**config.mk**
```make
export PLATFORM = asap7
export DESIGN_NAME = lii_out_gearbox_flat
export DESIGN_NICKNAME = d
export VERILOG_FILES = /design/src/rtl/lii_out_gearbox_if.sv /design/src/rtl/lii_out_gearbox.sv /design/src/flat_wrapper.sv
export SDC_FILE = /design/constraint.sdc
export NUM_CORES = 1
export LEC_CHECK = 0
export BUFFER_PORTS_ARGS = -buffer_cell BUFx2_ASAP7_75t_R
export CORE_MARGIN = 1
export CORE_UTILIZATION = 43
export CORNER = BC
export CTS_BUF_LIST = BUFx4_ASAP7_75t_R
export DETAILED_ROUTE_END_ITERATION = 10
export PLACE_DENSITY = 0.67
export SYNTH_ARGS = -nofsm -noshare
export SYNTH_HDL_FRONTEND = slang
export SYNTH_SLANG_ARGS = --single-unit
```
**constraint.sdc**
```tcl
# times in ps, capacitances in fF
create_clock -name aclk -period 570 [get_ports aclk]
set_clock_uncertainty 20 [all_clocks]
set_input_delay 114 -clock aclk [delete_from_list [all_inputs] [get_ports aclk]]
set_output_delay 114 -clock aclk [all_outputs]
set_load 1 [all_outputs]
```
**src/rtl/lii_out_gearbox_if.sv**
```systemverilog
// Kernel-side stream bundle and LII phy output channel for lii_out_gearbox.
// The master modport is the gearbox; the slave modport is its environment.
interface lii_out_gearbox_if #(
  parameter int NOUT = 2,
  parameter int SW   = 8,
  parameter int PW   = 64
);
  logic [NOUT*SW-1:0] k_tdata;
  logic [NOUT-1:0]    k_tvalid;
  logic [NOUT-1:0]    k_tready;
  logic               flush;
  logic [PW-1:0]      lii_out_tdata;
  logic               lii_out_tvalid;
  logic               lii_out_tready;
  logic [7:0]         lii_out_src;
  logic [7:0]         lii_out_dst;
  logic [7:0]         lii_out_nbeats;
  logic               ce;
  logic [7:0]         dbg_idx;
  logic [7:0]         dbg_count;

  modport master (
    input  k_tdata, k_tvalid, flush, lii_out_tready,
    output k_tready, lii_out_tdata, lii_out_tvalid, lii_out_src, lii_out_dst,
           lii_out_nbeats, ce, dbg_idx, dbg_count
  );

  modport slave (
    output k_tdata, k_tvalid, flush, lii_out_tready,
    input  k_tready, lii_out_tdata, lii_out_tvalid, lii_out_src, lii_out_dst,
           lii_out_nbeats, ce, dbg_idx, dbg_count
  );
endinterface

```
**src/rtl/lii_out_gearbox.sv**
```systemverilog
// Packs NOUT lockstep kernel streams into PW-bit LII flits, buffers them in a
// show-ahead FIFO and drives one LII phy output channel plus the kernel clock enable.
module lii_out_gearbox #(
  parameter int         NOUT   = 2,
  parameter int         SW     = 8,
  parameter int         PW     = 64,
  parameter int         DEPTH  = 4,
  parameter logic [7:0] SRC_ID = 8'h00,
  parameter logic [7:0] DST_ID = 8'h01
) (
  input  logic aclk,
  input  logic arstn,
  lii_out_gearbox_if.master bus
);
  localparam int BW    = NOUT * SW;
  localparam int BEATS = PW / BW;
  localparam int IW    = (BEATS > 1) ? $clog2(BEATS) : 1;
  localparam int AW    = $clog2(DEPTH);
  localparam int CW    = $clog2(DEPTH + 1);

  // Handshakes are valid/ready: a kernel beat transfers on a cycle where every
  // k_tvalid and k_tready are high; a flit transfers when lii_out_tvalid and
  // lii_out_tready are both high. tvalid never drops before its transfer.
  logic [PW-1:0] acc, flit;
  logic [IW-1:0] idx;
  logic [CW-1:0] count;
  logic [AW-1:0] wr_ptr, rd_ptr;
  logic [PW-1:0] mem_data [DEPTH];
  logic [7:0]    mem_nb   [DEPTH];
  logic          allv, space, last, can_accept, beat, push, pop;
  logic [7:0]    push_nb;

  assign allv       = &bus.k_tvalid;
  assign space      = (count < CW'(DEPTH));
  assign last       = (idx == IW'(BEATS - 1));
  assign can_accept = space | (~last & ~bus.flush);
  assign beat       = allv & can_accept;
  assign push       = (beat & (last | bus.flush)) |
                      (~beat & bus.flush & (idx != '0) & space);
  assign push_nb    = beat ? (8'(idx) + 8'd1) : 8'(idx);
  assign pop        = bus.lii_out_tvalid & bus.lii_out_tready;

  // acc is cleared on every push, so bits above the last written beat are already zero.
  always_comb begin
    flit = acc;
    for (int b = 0; b < BEATS; b++) begin
      if (beat && (idx == IW'(b))) flit[b*BW +: BW] = bus.k_tdata;
    end
  end

  always_ff @(posedge aclk or negedge arstn) begin
    if (!arstn) begin
      acc <= '0;
      idx <= '0;
    end else if (push) begin
      acc <= '0;
      idx <= '0;
    end else if (beat) begin
      acc <= flit;
      idx <= idx + 1'b1;
    end
  end

  always_ff @(posedge aclk or negedge arstn) begin
    if (!arstn) begin
      count  <= '0;
      wr_ptr <= '0;
      rd_ptr <= '0;
    end else begin
      if (push) wr_ptr <= wr_ptr + 1'b1;
      if (pop)  rd_ptr <= rd_ptr + 1'b1;
      case ({push, pop})
        2'b10:   count <= count + 1'b1;
        2'b01:   count <= count - 1'b1;
        default: count <= count;
      endcase
    end
  end

  always_ff @(posedge aclk) begin
    if (push) begin
      mem_data[wr_ptr] <= flit;
      mem_nb[wr_ptr]   <= push_nb;
    end
  end

  // Payload is gated with tvalid so an empty or freshly reset FIFO shows zeros.
  assign bus.lii_out_tvalid = (count != '0);
  assign bus.lii_out_tdata  = bus.lii_out_tvalid ? mem_data[rd_ptr] : '0;
  assign bus.lii_out_nbeats = bus.lii_out_tvalid ? mem_nb[rd_ptr] : 8'd0;
  assign bus.lii_out_src    = SRC_ID;
  assign bus.lii_out_dst    = DST_ID;
  assign bus.k_tready       = {NOUT{beat}};
  assign bus.ce             = beat;
  assign bus.dbg_idx        = 8'(idx);
  assign bus.dbg_count      = 8'(count);
endmodule

```
**src/flat_wrapper.sv**
```systemverilog
// flat-port wrapper written by rule: the top's interface ports become plain ports
module lii_out_gearbox_flat 
#(
  parameter int         NOUT   = 2,
  parameter int         SW     = 8,
  parameter int         PW     = 64,
  parameter int         DEPTH  = 4,
  parameter logic [7:0] SRC_ID = 8'h00,
  parameter logic [7:0] DST_ID = 8'h01
)
  (aclk, arstn, bus_k_tdata, bus_k_tvalid, bus_flush, bus_lii_out_tready, bus_k_tready, bus_lii_out_tdata, bus_lii_out_tvalid, bus_lii_out_src, bus_lii_out_dst, bus_lii_out_nbeats, bus_ce, bus_dbg_idx, bus_dbg_count);
  lii_out_gearbox_if #(.NOUT(NOUT), .SW(SW), .PW(PW)) bus_i ();
  input  logic aclk;
  input  logic arstn;
  input wire logic [$bits(bus_i.k_tdata)-1:0] bus_k_tdata;
  input wire logic [$bits(bus_i.k_tvalid)-1:0] bus_k_tvalid;
  input wire logic [$bits(bus_i.flush)-1:0] bus_flush;
  input wire logic [$bits(bus_i.lii_out_tready)-1:0] bus_lii_out_tready;
  output wire logic [$bits(bus_i.k_tready)-1:0] bus_k_tready;
  output wire logic [$bits(bus_i.lii_out_tdata)-1:0] bus_lii_out_tdata;
  output wire logic [$bits(bus_i.lii_out_tvalid)-1:0] bus_lii_out_tvalid;
  output wire logic [$bits(bus_i.lii_out_src)-1:0] bus_lii_out_src;
  output wire logic [$bits(bus_i.lii_out_dst)-1:0] bus_lii_out_dst;
  output wire logic [$bits(bus_i.lii_out_nbeats)-1:0] bus_lii_out_nbeats;
  output wire logic [$bits(bus_i.ce)-1:0] bus_ce;
  output wire logic [$bits(bus_i.dbg_idx)-1:0] bus_dbg_idx;
  output wire logic [$bits(bus_i.dbg_count)-1:0] bus_dbg_count;
  assign bus_i.k_tdata = bus_k_tdata;
  assign bus_i.k_tvalid = bus_k_tvalid;
  assign bus_i.flush = bus_flush;
  assign bus_i.lii_out_tready = bus_lii_out_tready;
  assign bus_k_tready = bus_i.k_tready;
  assign bus_lii_out_tdata = bus_i.lii_out_tdata;
  assign bus_lii_out_tvalid = bus_i.lii_out_tvalid;
  assign bus_lii_out_src = bus_i.lii_out_src;
  assign bus_lii_out_dst = bus_i.lii_out_dst;
  assign bus_lii_out_nbeats = bus_i.lii_out_nbeats;
  assign bus_ce = bus_i.ce;
  assign bus_dbg_idx = bus_i.dbg_idx;
  assign bus_dbg_count = bus_i.dbg_count;
  lii_out_gearbox #(.NOUT(NOUT), .SW(SW), .PW(PW), .DEPTH(DEPTH), .SRC_ID(SRC_ID), .DST_ID(DST_ID)) u_core (.aclk(aclk), .arstn(arstn), .bus(bus_i));
endmodule
```
==> results of run 1 <==
==> final cells by class <==
cell class,instances,area [µm²],share of cell area (%)
Tap cell,172,5.02,2.00
Clock buffer,96,9.80,3.90
Multi-Input combinational cell,1110,107,42.8
Sequential cell,341,106,42.2
Timing Repair Buffer,119,9.40,3.75
Inverter,194,8.59,3.42
Clock inverter,6,0.350,0.139
Tie cell,105,4.59,1.83
==> metrics by stage <==
stage	total power, mW	setup slack (ps)	cell area [µm²]	hold slack [ps]	utilization [%]
detailed placement	4.58	188	241	24.7	44.2
finish	5.28	101	251	25.1	46.0
floorplan	4.21	265	243	23.9	-
global route	5.47	86.7	251	26.1	46.0
global placement	4.56	193	241	24.8	44.2
CTS	5.30	104	251	25.1	46.0
==> per-layer routing <==
layer	track usage (%)	wire length [µm]	up-vias
M7	0	0	-
M6	0	0	0
M5	2.05	135	0
M4	2.29	447	149
M3	18.0	2350	774
M2	22.3	2030	8647
M1	-	-	5988
==> cell usage in the layout (no fill, tap or decap), types with 34 or more instances in the layout <==
cell / count
DFFHQNx1: 268
AND3x1: 51
NAND2x1: 403
AO21x2: 34
AND2x2: 69
INVx1: 192
AO21x1: 39
OA21x2: 337
OA211x2: 135
DFFASRHQNx1: 73
BUFx4: 96
BUFx2: 97
TIEHIx1: 74
==> synth_stat cells (7+ instances only) <==
| master | count | area, µm² |
|---|---|---|
| OA21x2 | 337 | 34.4 |
| OA211x2 | 135 | 15.7 |
| AND3x1 | 51 | 4.46 |
| DFFHQNx1 | 268 | 78.1 |
| AO21x1 | 43 | 3.76 |
| INVx1 | 191 | 8.35 |
| BUFx6f | 22 | 3.21 |
| BUFx4f | 14 | 1.63 |
| AND2x2 | 69 | 6.04 |
| OR3x1 | 7 | 0.612 |
| NAND2x1 | 403 | 35.3 |
| BUFx3 | 22 | 1.92 |
| BUFx12f | 8 | 2.10 |
| AO21x2 | 30 | 3.06 |
| NOR2x1 | 17 | 1.49 |
| DFFASRHQNx1 | 73 | 27.7 |
| BUFx2 | 105 | 7.65 |
==> state kept, by name (all words and copies together), names as in the netlist <==
register / cells
u_core.mem_data: 256
u_core.acc: 64
u_core.mem_nb: 12
u_core.count: 3
u_core.idx: 2
u_core.rd_ptr: 2
u_core.wr_ptr: 2
==> power by group through the flow <==
stage               Clock (mW)  Sequential (mW)  Combinational [mW]
detailed placement           0             2.01                2.57
global route             0.766             2.01                2.70
floorplan                    0             1.97                2.24
global placement             0             2.01                2.55
finish                   0.728             1.98                2.57
CTS                      0.735             1.98                2.58
==> worst max path at each step <==
| stage | start | endpoint | slack, ps | cells after the start |
|---|---|---|---|---|
| after CTS | u_core.count[2] | bus_lii_out_tdata[32] | 104 | 4 |
| after global routing | u_core.count[2] | bus_lii_out_tdata[34] | 87 | 4 |
| after detailed placement | u_core.count[2] | bus_lii_out_tdata[32] | 188 | 4 |
| final | u_core.rd_ptr[1] | bus_lii_out_tdata[28] | 101 | 5 |
| after global placement | u_core.count[2] | bus_lii_out_tdata[33] | 193 | 4 |
| after floorplan | bus_k_tvalid[0] | bus_k_tready[0] | 265 | 4 |
==> kinds of logic (layout without fill, tap and decap cells) <==
logic type | Yosys count | count (layout) | share of synthesized area (%)
AO/OA/AOI/OAI | 552 | 552 | 24.3
AND/OR/NAND/NOR | 552 | 552 | 20.4
buffers and inverters | 365 | 415 | 10.5
flip-flops | 341 | 341 | 44.4
XOR/XNOR | 6 | 6 | 0.410
other | 2 | 105 | 0.0367
==> worst min-delay path: stages, from the launching register on <==
cell	delay [ps]
DFFHQNx1	39
NAND2x1	7
OA21x2	11
==> run metrics, run 1 <==
WP data arrival=335 ps; pwr dens=21000 nW/µm²; CTS H-Tree Depth=2; Buffers on Ports=between 90 and 100; combinational share of power=between 40% and 50%; final antenna-violating net count=0; Hold Crit Start=u_core.mem_data[2][17]; Final Max Slew Viols=0; total gr overflow=0; flop2flop setup slack=186 ps; R2R Path Start=u_core.idx[0]; delay-heaviest family, CP=flip-flops; # nets final=about 2000; Psw=about 1.8 mW; via/cell ratio=7.26; Clk Latency, worst-skew pair=76 ps; worst-case reg-to-reg path depth=6; CP cell instances=BUFx6f, NAND2x1, OA211x2, OA21x2, BUFx2; post-synthesis sequential area ratio=44.4%; RSZ-0062 raised after global routing=false; Reg power frac=roughly 38%; Tightest Pin Transition=254 ps; Fmax=2130 MHz; clock network power share=13.8%; CTS tree=done; Slew Limit Headroom=between 20% and 30%; Global Route Usage Sum=9.12%; Setup Viol. Count Final=0; setup_tns=0 ps; Tmin final=about 470 ps; # clock sinks=341; synthesized flop and latch total=341; CTS max path bufs=3; WP data required=436 ps; Post-DP HPWL=3030 µm; cts bufs inserted=57; Max Cap Viol=0; CP max FO=60; number of inserted diodes=0; Critical Path End Type=output pin; largest net degree at the start of global routing=94; Post-synth top flop=DFFHQNx1; crit path launch type=register; Hold Path Sink=u_core.mem_data[2][17]; Distinct cells, synth=30; Hold Buf Count CTS=0; GP Congestion=0.544; syn_area_per_cell=roughly 0.13 µm²; drt first pass iters=4; first-pass GRT wire length=around 7600 µm; Setup CP Type=reg2out; reg2reg end=u_core.mem_data[2][29]; vias=15558; VDD IR max=5.76 mV; core area=545 µm²; root buf cell=BUFx4; DRC violations left=0; fin crit share=between 80% and 90%; status=finished, final reports clean; FP Rows=86; cells resized by post-CTS repair=0; Crit-path slowest cell=DFFASRHQNx1; Die Wd=25.5 µm; crit-path max cell delay=106 ps; switching power share of the total=33.4%; Fin. Hold Viols=0; Hold Crit Class=reg2reg; Routed WL=4960 µm; DIE HEIGHT=25.5 µm; fill count=between 2000 and 3000; Starting Density=43.7%; die area=approximately 650 µm²; Iter 0 DRT Violations=258; Placed Cells=around 2000; area delta synth->final=5.30%; Leak=around 140 nW; vias in the first global route=roughly 14000; register clock-pin slew on the reported worst setup and hold paths=~13 ps; share of layout cells above drive strength 1=41.0%; Synth Warn #=1; Ports=between 100 and 150; Mapped Area=238 µm²; Gate Count Post-Synth=1818; Wirelength per Cell=2.32 µm; postcts setup bufs=0; post-synthesis async set-or-reset flop share=21.4%; Worst Path Buf+Inv=2; Non-Filler Instances=2143; Int Pwr=3.52 mW; hold depth=2
(Power assumes the default switching activity.)
==> run 2, diff against run 1 <==
ABC_AREA = 1   (was not set)
PLACE_DENSITY = 0.69   (was 0.67)
clock period = 390 ps   (was 570 ps; I/O delays follow)
==> run 2 against run 1 <==
  * The flow now finishes with violations (setup timing)
  * Non-clock buffer count increased by 28
  * Utilization grew 0.55 points
  * Synthesized cell count is 3.6% higher
  * Setup slack lost 160 ps
  * Clock-buffer cell count decreased by 1
  * Area after synthesis rose by 6.6%
  * Clock power rose by 46%
  * Hold slack lost 22 ps
  * Sequential share of layout area down 3.2 points
  * Largest power group unchanged
  * Highest routed layer unchanged
==> run metrics, run 2 <==
status=complete, but fails checks (was finished, final reports clean); failing checks=setup timing; Mapped Area=254 µm² (was 238 µm²); Fin. Hold Viols=0 (unchanged); Clk Latency, worst-skew pair=77 ps (was 76 ps); FP Rows=89 (was 86); Max Cap Viol=0 (unchanged); GP Congestion=0.558 (was 0.544); combinational share of power=52.3% (was 48.7%); DRC violations left=0 (unchanged); CTS tree=done (unchanged); crit path launch type=register (unchanged); Fmax=2220 MHz; Synth Warn #=1 (unchanged); cts bufs inserted=57 (unchanged); total gr overflow=0 (unchanged); Post-synth top cells=OAI21x1, AO21x1, DFFHQNx1, INVx1, BUFx2 (was NAND2x1, OA21x2, DFFHQNx1, INVx1, OA211x2); Routed WL=6220 µm (was 4960 µm); Distinct cells, synth=25 (was 30); most common cell after layout, fill and taps aside=OAI21x1 (was NAND2x1); DIE HEIGHT=26.3 µm (was 25.5 µm); Setup Viol. Count Final=42 (was 0); drt first pass iters=4 (unchanged); WL M4=753 µm (was 447 µm); Reg power frac=33.4% (was 37.6%); VDD IR max=12.7 mV (was 5.76 mV); via/cell ratio=8.08 (was 7.26); syn_area_per_cell=0.135 µm² (was 0.131 µm²); post-synthesis xor/xnor area fraction=0.442% (was 0.410%); CTS H-Tree Depth=2 (unchanged); Hold Crit Class=in2async (was reg2reg); Final Max Slew Viols=0 (unchanged); switching power share of the total=43.0% (was 33.4%); CP max FO=67 (was 60); first-pass GRT wire length=9240 µm (was 7600 µm); Leak=141 nW (was 144 nW); Gate Count Post-Synth=1884 (was 1818); synthesized flop and latch total=341 (unchanged); worst setup margin=-61.0 ps (was 101 ps); Compound-Gate Fraction of Synth Area=38.0% (was 24.3%); Setup CP Type=reg2out (unchanged); M3 routed WL=3120 µm (was 2350 µm); Post-synth top flop=DFFHQNx1 (unchanged); Tmin final=451 ps; top cells by area, synth=DFFHQNx1, OAI21x1, AO21x1, DFFASRHQNx1, AOI21x1 (was DFFHQNx1, NAND2x1, OA21x2, DFFASRHQNx1, OA211x2); vias=17916 (was 15558); share of layout cells above drive strength 1=17.1% (was 41.0%); max FFs per register=256 (unchanged); post-synthesis async set-or-reset flop share=21.4% (unchanged); Die Wd=26.3 µm (was 25.5 µm); post-synthesis sequential area ratio=41.6% (was 44.4%); pwr dens=27500 nW/µm² (was 21000 nW/µm²); Final Util=46.6% (was 46.0%); adder-cell share of the synthesized area=0% (unchanged); top-count cell post-synth=OAI21x1 (was NAND2x1); Slew Limit Headroom=26.6% (was 20.7%); fill count=2846 (was 2727); fin crit share=116%; Wirelength per Cell=2.81 µm (was 2.32 µm); root buf cell=BUFx4 (unchanged); # nets final=2017 (was 1950); Tightest Pin Transition=235 ps (was 254 ps); Global Route Usage Sum=10.6% (was 9.12%); die area=692 µm² (was 653 µm²); final antenna-violating net count=0 (unchanged); Critical Path End Type=output pin (unchanged); Reg with most FFs=u_core.mem_data (unchanged); Yosys top cell area share=30.8% (was 32.8%); Psw=3.21 mW (was 1.76 mW); vias in the first global route=16211 (was 14184); main combinational cell family by area after synthesis=compound AO/OA/AOI/OAI gates (unchanged); WP data required=292 ps (was 436 ps); Iter 0 DRT Violations=257 (was 258); setup_tns=-1651 ps (was 0 ps); register area=106 µm² (unchanged); M2 WL=2230 µm (was 2030 µm); Buffers on Ports=97 (unchanged); Hold Slack=3.61 ps (was 25.1 ps); # clock sinks=341 (unchanged); register clock-pin slew on the reported worst setup and hold paths=14 ps (was 13 ps); most frequent cells in the layout=OAI21x1, AO21x1, DFFHQNx1 (was NAND2x1, OA21x2, DFFHQNx1); post-synth top area cell=DFFHQNx1 (unchanged); Post-DP HPWL=3630 µm (was 3030 µm); CTS max path bufs=3 (unchanged); post-synthesis simple-gate area fraction=10.5% (was 20.4%); WP data arrival=353 ps (was 335 ps); Starting Density=43.6% (was 43.7%); largest net degree at the start of global routing=135 (was 94); Ports=130 (unchanged); Multi-input gate area=125 µm² (was 107 µm²); Int Pwr=4.26 mW (was 3.52 mW); core area=583 µm² (was 545 µm²); number of inserted diodes=0 (unchanged); area delta synth->final=6.80% (was 5.30%); Largest regs=u_core.mem_data (256), u_core.acc (64), u_core.mem_nb (12) (unchanged); clock network power share=14.2% (was 13.8%)
run 2: worst paths after layout:
check | slack, ps | to | start | cells past startpoint
hold / removal | 4 | u_core.count[1] | arstn | 3
hold reg to reg | 22 | u_core.mem_data[3][33] | u_core.mem_data[3][33] | 3
max in group asynchronous | 286 | u_core.acc[26] | arstn | 3
min in group aclk | 9 | u_core.rd_ptr[0] | bus_lii_out_tready | 3
setup reg to reg | 76 | u_core.acc[30] | u_core.idx[0] | 7
setup / recovery | -61 | bus_lii_out_tdata[49] | u_core.rd_ptr[1] | 6
run 2: per-stage QoR:
step / std cells / setup WS, ps / cell area, µm² / power, mW
after floorplan: 1987 / 120 / 259 / 5.77
after global placement: 2109 / 75.2 / 260 / 6.36
after detailed placement: 2109 / 73.5 / 260 / 6.41
after CTS: 2212 / 0.220 / 270 / 7.44
after global routing: 2216 / -48.1 / 271 / 7.71
final: 2216 / -61.0 / 271 / 7.47
run 2: power groups by stage:
stage	sequential (mW)	combinational, mW	clock, mW
global route	2.52	4.08	1.11
detailed placement	2.54	3.87	0
finish	2.50	3.91	1.06
CTS	2.49	3.88	1.06
global placement	2.53	3.84	0
floorplan	2.49	3.28	0
run 2: routing by layer:
layer | up-vias | share of wire [%] | GRT usage (%)
M1 | 6394 | - | -
M7 | - | 0 | 0
M3 | 1372 | 50 | 21.9
M5 | 0 | 2.0 | 1.74
M2 | 9989 | 36 | 25.0
M4 | 161 | 12 | 2.64
M6 | 0 | 0 | 0
run 2: timing repair:
action                                  CTS  global route
gates resized for setup                   0             9
hold buffers                              1             0
setup buffers                             0             2
hold endpoints to repair                  4             0
endpoints found under the setup margin    0            62
run 2: cells by family after synthesis:
group / Yosys count
AO/OA/AOI/OAI: 928
buffers and inverters: 365
flip-flops: 341
AND/OR/NAND/NOR: 241
XOR/XNOR: 7
other: 2
run 2: worst max-delay path: stages, from the launching register on:
cell,delay (ps)
DFFASRHQNx1,64
BUFx3,25
BUFx24,20
AO21x1,44
AO21x1,18
AOI21x1,12
BUFx2,19
run 2: final cells by class:
cell class	instances	area share [%]
Tap cell	178	1.91
Clock buffer	95	3.57
Timing Repair inverter	1	0.0215
Timing Repair Buffer	147	5.01
Sequential cell	341	39.0
Clock inverter	7	0.145
Multi-Input combinational cell	1176	45.9
Tie cell	105	1.69
Inverter	166	2.73
